==> config.mk <==
export PLATFORM = asap7
export DESIGN_NAME = state_flag_fsm
export DESIGN_NICKNAME = d
export VERILOG_FILES = /design/src/rtl/state_flag_pkg.sv /design/src/rtl/run_cnt.sv /design/src/rtl/state_flag_fsm.sv
export SDC_FILE = /design/constraint.sdc
export NUM_CORES = 1
export LEC_CHECK = 0
export BUFFER_PORTS_ARGS = -buffer_cell BUFx2_ASAP7_75t_R
export CAP_MARGIN = 0
export CORE_AREA = 1 1 5.1 5.3
export CORNER = BC
export CTS_BUF_LIST = BUFx8_ASAP7_75t_R
export DETAILED_ROUTE_END_ITERATION = 8
export DIE_AREA = 0 0 6.1 6.3
export GPL_TIMING_DRIVEN = 1
export PLACE_DENSITY = 0.47
export SYNTH_ARGS = -nofsm -noshare
export SYNTH_HDL_FRONTEND = slang
export SYNTH_SLANG_ARGS = --single-unit
==> constraint.sdc <==
# times in ps, capacitances in fF
create_clock -name clk -period 125 [get_ports clk]
set_input_delay 12.5 -clock clk [delete_from_list [all_inputs] [get_ports clk]]
set_output_delay 12.5 -clock clk [all_outputs]
set_load 1 [all_outputs]
==> src/rtl/state_flag_pkg.sv <==
// Shared state codes, default flag values and counter-width helper for state_flag_fsm.
package state_flag_pkg;

    localparam int ST_IDLE = 0;
    localparam int ST_RUN  = 1;
    localparam int ST_DONE = 3;

    localparam int FLAG_IDLE_DFLT    = 2;
    localparam int FLAG_RUN_DFLT     = 2;
    localparam int FLAG_DONE_DFLT    = 0;
    localparam int FLAG_DEFAULT_DFLT = 0;

    // Run counter never narrower than one bit, even for a single-cycle run.
    function automatic int cnt_width(input int n);
        return ($clog2(n) < 1) ? 1 : $clog2(n);
    endfunction

endpackage

==> src/rtl/run_cnt.sv <==
// Pausable run-length counter; tc flags the last unpaused cycle of a run.
module run_cnt
    import state_flag_pkg::*;
#(
    parameter int RUN_CYCLES = 4
) (
    input  logic clk,
    input  logic rst_n,
    input  logic clr,
    input  logic en,
    output logic tc
);

    localparam int CNT_W = cnt_width(RUN_CYCLES);
    localparam logic [CNT_W-1:0] TC_VAL = CNT_W'(RUN_CYCLES - 1);

    logic [CNT_W-1:0] cnt_q;
    logic [CNT_W-1:0] cnt_d;

    always_comb begin
        tc = (cnt_q == TC_VAL);
    end

    // Wrap to zero on terminal count so the next run starts clean.
    always_comb begin
        cnt_d = cnt_q;
        if (clr) begin
            cnt_d = '0;
        end else if (en) begin
            cnt_d = tc ? '0 : cnt_q + CNT_W'(1);
        end
    end

    always_ff @(posedge clk) begin
        if (!rst_n) begin
            cnt_q <= '0;
        end else begin
            cnt_q <= cnt_d;
        end
    end

endmodule

==> src/rtl/state_flag_fsm.sv <==
// IDLE/RUN/DONE controller with Moore flag decode and undefined-state recovery.
// Define ILLEGAL_STATE_DETECT_EN to add the sticky err output.
module state_flag_fsm
    import state_flag_pkg::*;
#(
    parameter int STATE_W      = 2,
    parameter int FLAG_W       = 2,
    parameter int RUN_CYCLES   = 4,
    parameter int FLAG_IDLE    = FLAG_IDLE_DFLT,
    parameter int FLAG_RUN     = FLAG_RUN_DFLT,
    parameter int FLAG_DONE    = FLAG_DONE_DFLT,
    parameter int FLAG_DEFAULT = FLAG_DEFAULT_DFLT
) (
    input  logic               clk,
    input  logic               rst_n,
    input  logic               start,
    input  logic               pause,
    input  logic               ack,
    output logic [STATE_W-1:0] curr_state,
    output logic [FLAG_W-1:0]  flag,
    output logic               busy,
    output logic               done
`ifdef ILLEGAL_STATE_DETECT_EN
    ,
    output logic               err
`endif
);

    localparam logic [STATE_W-1:0] S_IDLE = STATE_W'(ST_IDLE);
    localparam logic [STATE_W-1:0] S_RUN  = STATE_W'(ST_RUN);
    localparam logic [STATE_W-1:0] S_DONE = STATE_W'(ST_DONE);

    localparam logic [FLAG_W-1:0] F_IDLE = FLAG_W'(FLAG_IDLE);
    localparam logic [FLAG_W-1:0] F_RUN  = FLAG_W'(FLAG_RUN);
    localparam logic [FLAG_W-1:0] F_DONE = FLAG_W'(FLAG_DONE);
    localparam logic [FLAG_W-1:0] F_DFLT = FLAG_W'(FLAG_DEFAULT);

    logic [STATE_W-1:0] state_q;
    logic [STATE_W-1:0] state_d;
    logic               cnt_clr;
    logic               cnt_en;
    logic               cnt_tc;

    // Counter is held at zero outside RUN so every run begins from a clean count.
    always_comb begin
        cnt_clr = (state_q != S_RUN);
        cnt_en  = (state_q == S_RUN) && !pause;
    end

    run_cnt #(
        .RUN_CYCLES(RUN_CYCLES)
    ) u_run_cnt (
        .clk  (clk),
        .rst_n(rst_n),
        .clr  (cnt_clr),
        .en   (cnt_en),
        .tc   (cnt_tc)
    );

    always_ff @(posedge clk) begin
        if (!rst_n) begin
            state_q <= S_IDLE;
        end else begin
            state_q <= state_d;
        end
    end

    always_comb begin
        state_d = state_q;
        case (state_q)
            S_IDLE: if (start) state_d = S_RUN;
            S_RUN:  if (!pause && cnt_tc) state_d = S_DONE;
            S_DONE: if (ack) state_d = start ? S_RUN : S_IDLE;
            default: state_d = S_IDLE;
        endcase
    end

    always_comb begin
        curr_state = state_q;
        flag       = F_DFLT;
        busy       = 1'b0;
        done       = 1'b0;
        case (state_q)
            S_IDLE: flag = F_IDLE;
            S_RUN: begin
                flag = F_RUN;
                busy = 1'b1;
            end
            S_DONE: begin
                flag = F_DONE;
                done = 1'b1;
            end
            default: flag = F_DFLT;
        endcase
    end

`ifdef ILLEGAL_STATE_DETECT_EN
    logic err_q;
    logic err_d;

    // Sticky: once an undefined code is seen, only reset clears the indication.
    always_comb begin
        err_d = err_q;
        if ((state_q != S_IDLE) && (state_q != S_RUN) && (state_q != S_DONE)) begin
            err_d = 1'b1;
        end
    end

    always_ff @(posedge clk) begin
        if (!rst_n) begin
            err_q <= 1'b0;
        end else begin
            err_q <= err_d;
        end
    end

    assign err = err_q;
`endif

endmodule

Yosys cells after proc, flatten, opt, wreduce, memory -nomap -nowiden --
Index checks and enable logic that the tools add are counted.
Storage, ports and cells: register bits 4, logic and storage cells 27
Cells by class: equality and inequality tests 7, bitwise operators 1, reductions and logical operators 7, muxes and demuxes 9, add/subtract/negate cells 1
Operators by type and width (count):
- 2-to-1 mux 2 bit | 5
- case mux 2 bit (3 select lines) | 1
- == test 2 bit, second input constant | 2
- inequality test 2 x 1 -> 1 bit, second input constant | 2
- inequality test 2 bit, second input constant | 2
- OR reduction 2 bit | 2
- 2-to-1 mux 1 bit | 3
- AND reduction 3 bit | 1
- adder 2 x 1 -> 2 bit, second input constant | 1
- == test 2 x 1 -> 1 bit, second input constant | 1
- logical AND 1 bit | 2
- zero test 2 bit | 1
- zero test 1 bit | 1
- NOT 1 bit | 1

Logic depth before layout (Yosys ltp) --
Gate-level depths: netlist (run 1).
word-level depth 4, depth in mapped cells 3, depth with buffers taken out 3

Cells and area by module --
From an unflattened synthesis (run 1), not the netlist that was laid out.
Second synthesis, totals: cell total of the unflattened synthesis 28, area, all modules 3.295 µm²
By module, submodules not included:
- state_flag_fsm | area an instance 1.939 µm², cells an instance 18, times used 1
- run_cnt | area an instance 1.356 µm², cells an instance 10, times used 1

Worst setup path after synthesis (run 1) --
No wires, ideal clock.
path type register to register, start point register u_run_cnt.cnt_q[0], end point register state_q[1] (netlist: curr_state[1]), stages on the path, launching flop included 4, slack 3.0 ps, arrival time 106.6 ps, setup time 15.4 ps, period minus slack after synthesis 122.0 ps, path buffers 0, cell sequence DFFHQNx1 > OR3x1 > NAND3x1 > AND4x2
Between the ends: word-level cells in the longest chain between the ends 4
RTL lines:
- from (decl) | line run_cnt.sv:17 | logic [CNT_W-1:0] cnt_q;
- from (signal assigned) | line run_cnt.sv:38 | cnt_q <= cnt_d;
- == test 2 bit | line run_cnt.sv:21 | tc = (cnt_q == TC_VAL);
- logical AND 1 bit | line state_flag_fsm.sv:72 | S_RUN: if (!pause && cnt_tc) state_d = S_DONE;
- inequality test 2 x 1 -> 1 bit (no source line)
- AND reduction 3 bit (no source line)
- to (signal assigned) | line state_flag_fsm.sv:64 | state_q <= state_d;
- to (decl) | line state_flag_fsm.sv:38 | logic [STATE_W-1:0] state_q;
Every way passes these cells. A chain may end at the register's enable or synchronous reset.

Worst setup path in the final report (run 1) --
start point register state_q[1] (netlist: curr_state[1]), end point output busy
Between the ends: word-level cells in the longest chain between the ends 2
RTL lines:
- == test 2 x 1 -> 1 bit | line state_flag_fsm.sv:83 | case (state_q)
- 2-to-1 mux 1 bit | line state_flag_fsm.sv:83
- to (decl) | line state_flag_fsm.sv:21 | output logic busy,
Every way passes these cells.

==> results of run 1 <==
-- flip-flops by register name (all words and copies together), names as in the netlist --
name	flops
curr_state	2
u_run_cnt.cnt_q	2
-- path summary, 6_finish.rpt --
kind	startpoint	to	cells after the start	slack [ps]
min	ack	curr_state[1]	3	3
max	curr_state[1]	busy	2	0.06
min reg2reg	u_run_cnt.cnt_q[1]	u_run_cnt.cnt_q[1]	3	58
max reg2reg	curr_state[0]	curr_state[0]	5	4
-- power groups by stage --
stage                     logic, mW  registers (mW)  clock network, mW
after CTS                    0.0332          0.0548              0.131
after global routing         0.0345          0.0550              0.134
final                        0.0332          0.0549              0.130
after detailed placement     0.0220          0.0555                  0
after global placement       0.0219          0.0554                  0
after floorplan              0.0123          0.0557                  0
-- worst register-to-register path, stage delays in order (launching register included) --
cell and delay, ps:
DFFHQNx1 41, INVx2 9, BUFx3 15, BUFx6f 13, AO21x1 15, OA211x2 25
-- layout by cell type, fill, tap and decap left out, drive strengths merged --
master and n:
TIELO 1, NAND2 1, NOR2 1, AND3 1, AND4 2, XOR2 1, DFFHQN 4, AO21 1
NAND3 1, INV 2, BUF 19, OAI21 1, OA211 1, AND2 1, OR3 1
-- routing by layer --
| metal | GRT usage (%) | vias to the layer above |
|---|---|---|
| M6 | 0 | 0 |
| M1 | - | 102 |
| M5 | 1.20 | 0 |
| M7 | 0 | - |
| M3 | 3.09 | 19 |
| M4 | 3.67 | 5 |
| M2 | 4.10 | 121 |
-- repair_timing --
item                                    in CTS  in global routing
hold buffers                                 1                  0
endpoints found under the setup margin       2                  2
hold endpoints to repair                     3                  0
setup buffers                                4                  0
pin swaps                                    1                  1
resized for setup                            4                  0
-- kinds of logic (layout without fill, tap and decap cells) --
logic type / after synthesis / in the layout / synth area share (%)
flip-flops: 4 / 4 / 43.2
buffers and inverters: 3 / 21 / 6.49
XOR/XNOR: 1 / 1 / 5.95
AND/OR/NAND/NOR: 8 / 8 / 30.8
AO/OA/AOI/OAI: 3 / 3 / 11.9
other: 1 / 1 / 1.62
-- metrics by stage --
| step | worst slack (ps) | utilization, % | cell area, sq um |
|---|---|---|---|
| after detailed placement | 7.91 | 26.4 | 4.33 |
| after global routing | -1.91 | 33.4 | 5.48 |
| final | 0.0649 | 33.4 | 5.48 |
| after CTS | -0.747 | 33.4 | 5.48 |
| after floorplan | 3.02 | - | 2.70 |
| after global placement | 8.56 | 26.4 | 4.33 |
-- cell type report --
cell class,instances,share of cell area (%)
repair buffers,16,25.3
multi-input cells,12,25.0
flip-flops and latches,4,21.5
well taps,30,16.0
clock buffers,3,9.57
inverters,2,1.86
tie cells,1,0.798
==> impl_metrics.yaml, run 1 <==
floorplan:
  dieHeight_um: 6.30
  die_area_sq_um: 38.4
  core_area_sq_um: 16.4
  rows: 15
  fp.dieW_um: 6.10
  initial_core_util_pct: 16.4
  ios: 11
cts:
  cts.htree.levels: 1
  cts_tree: "built"
  cts_buffers: 3
  cts.path.max_buffers: 2
  clk_pin_slew_ps: 6
  cts_root_buf: "BUFx8"
  cts.sinks: 4
  clk_latency_ps: 30
setup_path:
  cp_top_family: "flip-flops"
  path_buf_inv: 1
  cp_max_fo: 6
  crit_path_max_incr_delay_ps: 50
  arrival_ps: 112
  crit_type: "reg2out"
  start_kind: "flop"
  worstPathCellList: "AND2x4, BUFx6f"
  crit_slowest_cell: "DFFHQNx2"
  end_kind: "primary output"
  crit_required_ps: 113
final_layout:
  drive_above_1_share_pct: 68.4
  syn_to_final_growth_pct: 103
  antenna_cells: 0
  register_area_sq_um: 1.18
  nets: 45
  fin_cells: 68
  fillers: 88
  multi_input_area_sq_um: 1.37
synthesis:
  syn_nets: 25
  ys_seq_area_share_pct: 43.2
  synthFlopType: "DFFHQNx1"
  syn_inst: 20
  ys_top_cells_by_count: "4 x DFFHQNx1, 2 x AND4x2"
  ys_types: 16
  syn_area_sq_um: 2.70
  synth.most_common_cell: "DFFHQNx1"
  postSynth.asyncResetShare_pct: 0
  syn_area_per_cell_sq_um: 0.135
  ys_ff_latch: 4
  ys_warn_count: 1
  ys_top_cells_by_area: "DFFHQNx1 43%, AND4x2 8.6%, NAND3x1 5.9%"
  netlist.area_leader.share_pct: 43.2
  yosysTopAreaCell: "DFFHQNx1"
route:
  wl_m2_um: 23
  wl_m3_um: 23
  drt_iter0_markers: 6
  ant_nets: 0
  wl_m4_um: 14
  vias_per_cell: 3.63
  drc: 0
  wl_um: 63
  vias: 247
  wl_per_cell_um: 0.926
  first_pass_iters: 2
  top_layer: "M5"
global_routing:
  grt.total_usage_pct: 2.33
  grt_pass1_vias: 247
  grt_max_degree: 7
  grt_pass1_wl_um: 102
  grt_overflow_total: 0
timing:
  finalHoldViolations: 0
  fmax_mhz: 8000
  slew_headroom_pct: 91.0
  hold_slack_ps: 3.44
  skew_ps: 0.418
  slew_viol_final: 0
  period_needed_ps: 125
  setup_viol_count_final: 0
  worst_slew_pin_slew_ps: 28.7
  timing.setup.tns_ps: 0
  fin_crit_sh_pct: 99.9
  rsz0062_at_grt: "yes"
power_and_ir_drop:
  powerDensity_nw_per_um2: 39800
  power_frac_clock_pct: 59.6
  p_leak_nw: 3.49
  p_switching_mw: 0.0368
  seqPwrFrac_pct: 25.2
  ir_drop_uv: 7640
  internal_power_mw: 0.181
  total_power_mw: 0.218
  power_frac_comb_pct: 15.2
  p_sw_share_pct: 16.9
hold_path:
  hp-class: "in2reg"
run_status:
  status: "finished clean"
place:
  dp.cells: 60
  io_buffer_count: 9
  gp_congestion: 0.467
  dp_hpwl_um: 45
run:
  cap_violations: 0
(Power assumes the default switching activity.)
==> run 2: changes to the inputs <==
--- a/config.mk
+++ b/config.mk
@@ -7,13 +7,14 @@
 export LEC_CHECK = 0
 export BUFFER_PORTS_ARGS = -buffer_cell BUFx2_ASAP7_75t_R
 export CAP_MARGIN = 0
-export CORE_AREA = 1 1 5.1 5.3
+export CORE_AREA = 1.5 1.5 5.6 5.8
 export CORNER = BC
 export CTS_BUF_LIST = BUFx8_ASAP7_75t_R
 export DETAILED_ROUTE_END_ITERATION = 8
-export DIE_AREA = 0 0 6.1 6.3
+export DIE_AREA = 0 0 7.1 7.3
 export GPL_TIMING_DRIVEN = 1
 export PLACE_DENSITY = 0.47
+export SLEW_MARGIN = 20
 export SYNTH_ARGS = -nofsm -noshare
 export SYNTH_HDL_FRONTEND = slang
 export SYNTH_SLANG_ARGS = --single-unit
==> impl_metrics.yaml, run 2 (same netlist as run 1, synthesis figures left out) <==
place:
  io_buffer_count: 9
  place_worst_setup_slack_ps: 7.74
  gp_congestion: 0.460
  dp_hpwl_um: 51.5
  dpl_cell_area_sq_um: 4.33
cts:
  cts.htree.levels: 1
  clk_latency_ps: 30
  cts_tree: "built"
  cts.sinks: 4
  cts_root_buf: "BUFx8"
  clk_pin_slew_ps: 7
  cts_buffers: 3
  cts.path.max_buffers: 2
setup_path:
  end_kind: "primary output"
  crit_slowest_cell: "DFFHQNx2"
  r2r_start: "curr_state[0]"
  rr_worst_depth: 4
  start_kind: "flop"
  reg2reg_to: "u_run_cnt.cnt_q[1]"
  r2r_slack_ps: 10
  crit_type: "reg2out"
  worstPathCellList: "AND2x4, BUFx6f"
  arrival_ps: 110
  cp_max_fo: 5
  crit_required_ps: 113
  crit_path_max_incr_delay_ps: 48
global_routing:
  grt_overflow_total: 0
  grt_max_degree: 6
  grt.total_usage_pct: 1.91
  grt_pass1_wl_um: 114
  grt_pass1_vias: 270
final_layout:
  mostFrequentLayoutCells: "8 x BUFx2, 4 x BUFx3, 3 x BUFx8, 3 x DFFHQNx1, 3 x BUFx6f"
  antenna_cells: 0
  fillers: 86
  nets: 44
  postLayoutCoreUtil_pct: 33.3
  drive_above_1_share_pct: 67.6
  syn_to_final_growth_pct: 103
  final_common_cell: "BUFx2"
  postLayoutCellArea_sq_um: 5.47
timing:
  rsz0062_at_grt: "yes"
  setup_slack_ps: 2.01
  setup_viol_count_final: 0
  slew_headroom_pct: 91.5
  slew_viol_final: 0
  hold_slack_ps: 3.97
  finalHoldViolations: 0
  fmax_mhz: 8130
  fin_crit_sh_pct: 98.4
  skew_ps: 0.375
  worst_slew_pin_slew_ps: 27.2
  period_needed_ps: 123
power_and_ir_drop:
  p_leak_nw: 3.51
  powerDensity_nw_per_um2: 40000
  ir_drop_uv: 6750
route:
  first_pass_iters: 2
  drc: 0
  vias: 233
  wl_per_cell_um: 1.01
  vias_per_cell: 3.48
  drt_iter0_markers: 2
  ant_nets: 0
  wl_um: 68
hold_path:
  hp-class: "in2reg"
  min_from: "ack"
  hold_path_end: "curr_state[1]"
  whs_path_depth: 3
run:
  cap_violations: 0
floorplan:
  die_area_sq_um: 51.8
  initial_core_util_pct: 16.4
  dieHeight_um: 7.30
  ios: 11
  rows: 15
  fp.dieW_um: 7.10
  core_area_sq_um: 16.4
run_status:
  status: "finished clean"
-- run 2: repair_timing --
| item | CTS | global route |
|---|---|---|
| endpoints found under the hold margin | 3 | 0 |
| hold buffers | 1 | 0 |
| setup buffers | 3 | 0 |
| gates resized for setup | 3 | 4 |
| pin swaps | 1 | 1 |
| endpoints found under the setup margin | 2 | 2 |
| cloned | 0 | 0 |
-- run 2: power breakdown --
| group | internal (mW) | leakage (nW) | switching [mW] |
|---|---|---|---|
| sequential | 0.0521 | 0.693 | 0.00251 |
| clock | 0.108 | 0.457 | 0.0228 |
| combinational | 0.0215 | 2.36 | 0.0123 |
| total | 0.181 | 3.51 | 0.0375 |
-- run 2: metrics by stage --
stage                     total power [mW]  cells  TNS [ps]
after floorplan                     0.0680     20         0
after global placement              0.0775     60         0
after detailed placement            0.0777     60         0
after CTS                            0.216     67         0
after global routing                 0.224     67    -0.501
final                                0.219     67         0
-- run 2: per-layer routing --
metal / vias to the layer above / GRT usage (%) / wire length [um]
M1: 100 / - / -
M2: 116 / 3.78 / 30
M3: 14 / 2.90 / 24
M4: 3 / 2.60 / 13
M5: 0 / 0.254 / 0
M6: 0 / 0 / 0
M7: - / 0 / 0
-- run 2: worst max-delay path by stage --
stage / startpoint / depth (start not counted) / slack (ps) / end
after floorplan: u_run_cnt.cnt_q[0] / 3 / 3 / curr_state[1]
after global placement: curr_state[1] / 3 / 9 / curr_state[1]
after detailed placement: curr_state[1] / 3 / 8 / curr_state[1]
after CTS: curr_state[1] / 2 / 0.5 / busy
after global routing: curr_state[0] / 3 / -0.5 / busy
final: curr_state[1] / 2 / 2 / busy
-- run 2: layout make-up --
| type | instances | area [sq um] | share of cell area, % |
|---|---|---|---|
| inverter | 2 | 0.102 | 1.87 |
| sequential | 4 | 1.18 | 21.6 |
| clock buffer | 3 | 0.525 | 9.60 |
| tie | 1 | 0.0437 | 0.800 |
| tap | 30 | 0.875 | 16.0 |
| multi-input combinational | 12 | 1.37 | 25.1 |
| timing repair buffer | 15 | 1.37 | 25.1 |
-- run 2: critical path: cells and delay by family (launching register included) --
kind | cells | cell delay, ps
buffers and inverters | 1 | 11
flip-flops | 1 | 48
AND/OR/NAND/NOR | 1 | 19
==> run 3: changes to the inputs <==
--- a/config.mk
+++ b/config.mk
@@ -14,6 +14,7 @@
 export DIE_AREA = 0 0 7.1 7.3
 export GPL_TIMING_DRIVEN = 1
 export PLACE_DENSITY = 0.47
+export REMOVE_ABC_BUFFERS = 1
 export SLEW_MARGIN = 20
 export SYNTH_ARGS = -nofsm -noshare
 export SYNTH_HDL_FRONTEND = slang
==> impl_metrics.yaml, run 3 (same netlist as run 1, synthesis figures left out) <==
cts:
  cts_buffers: 3
  cts.sinks: 4
  clk_latency_ps: 30
  cts_root_buf: "BUFx8"
  cts.path.max_buffers: 2
  cts_tree: "built"
  clk_pin_slew_ps: 7
  cts.htree.levels: 1
final_layout:
  final_common_cell: "BUFx2"
  mostFrequentLayoutCells: "9 x BUFx2, 6 x BUFx3, 3 x BUFx8, 3 x DFFHQNx1, 2 x AND4x2"
  antenna_cells: 0
  syn_to_final_growth_pct: 101
  drive_above_1_share_pct: 68.4
  nets: 45
hold_path:
  min_from: "ack"
  hp-class: "in2reg"
global_routing:
  grt_max_degree: 6
  m4_usage_pct: 1.87
  m3_usage_pct: 2.77
  busiest_layer: "M2"
  grt_overflow_total: 0
  grt.total_usage_pct: 1.94
  grt_pass1_vias: 250
  use_m2_pct: 3.85
  grt_pass1_wl_um: 114
timing:
  slew_headroom_pct: 91.6
  fin_crit_sh_pct: 98.6
  setup_viol_count_final: 0
  finalHoldViolations: 0
  worst_slew_pin_slew_ps: 26.7
  slew_viol_final: 0
  skew_ps: 0.352
  rsz0062_at_grt: "yes"
  timing.setup.tns_ps: 0
  period_needed_ps: 123
  fmax_mhz: 8110
  setup_slack_ps: 1.70
run_status:
  status: "finished clean"
setup_path:
  start_kind: "flop"
  arrival_ps: 111
  cp_max_fo: 5
  crit_required_ps: 113
  end_kind: "primary output"
  crit_type: "reg2out"
  r2r_start: "curr_state[0]"
  startpoint: "curr_state[1]"
route:
  drc: 0
  vias: 246
  first_pass_iters: 2
  vias_per_cell: 3.62
  drt_iter0_markers: 3
  ant_nets: 0
  wl_per_cell_um: 1.06
  wl_um: 72
power_and_ir_drop:
  ir_drop_uv: 9880
  p_leak_nw: 3.36
  total_power_mw: 0.219
  powerDensity_nw_per_um2: 40300
floorplan:
  rows: 15
  fp.dieW_um: 7.10
  initial_core_util_pct: 16.4
  die_area_sq_um: 51.8
  dieHeight_um: 7.30
  ios: 11
  core_area_sq_um: 16.4
place:
  io_buffer_count: 9
  gp_congestion: 0.457
  dp_hpwl_um: 54
  place_worst_setup_slack_ps: 3.95
run:
  cap_violations: 0
[run 3: cell count changes in the layout (fill, tap and decap cells not counted)]
cell / previous run / this run
BUFx2: 8 / 9
BUFx3: 4 / 6
BUFx6f: 3 / 1
[run 3: through the flow]
step	std cells	instance area [sq um]	utilization (%)	hold slack [ps]
2_1_floorplan	19	2.62	-	12.0
3_3_place_gp	59	4.24	25.9	27.9
3_5_place_dp	59	4.24	25.9	28.1
4_1_cts	67	5.26	32.1	3.72
5_1_grt	68	5.42	33.1	4.48
6_report	68	5.42	33.1	4.07
[run 3: routing by layer]
layer | wire length [um] | vias up
M1 | - | 102
M5 | 2 | 0
M2 | 33 | 128
M7 | 0 | -
M4 | 9 | 3
M6 | 0 | 0
M3 | 27 | 13
[run 3: critical path: stages (launching register included)]
cell      delay (ps)
DFFHQNx2          48
AND2x4            20
BUFx6f            11
[run 3: timing repair]
item | 4_1_cts | 5_1_grt
setup buffers | 4 | 1
hold buffers | 1 | 0
pin swaps | 0 | 1
hold endpoints to repair | 3 | 0
gates cloned | 0 | 0
resized for setup | 2 | 2
endpoints found under the setup margin | 2 | 1
[run 3: where the power goes]
group	switching (mW)	leakage [nW]	total (mW)	internal, mW
logic	0.0123	2.21	0.0336	0.0213
clock network	0.0227	0.457	0.130	0.108
registers	0.00241	0.693	0.0545	0.0521
[run 3: cell type report]
class                   count  area (sq um)
clock buffers               3         0.525
fillers                    92          11.0
inverters                   2         0.102
multi-input cells          12          1.37
flip-flops and latches      4          1.18
well taps                  30         0.875
tie cells                   1        0.0437
repair buffers             16          1.33
[run 3: final timing paths]
path                        endpoint  slack [ps]  cells past startpoint
hold / removal         curr_state[1]           4                      3
setup / recovery                busy           2                      2
hold reg to reg   u_run_cnt.cnt_q[1]          47                      2
setup reg to reg       curr_state[1]           3                      5
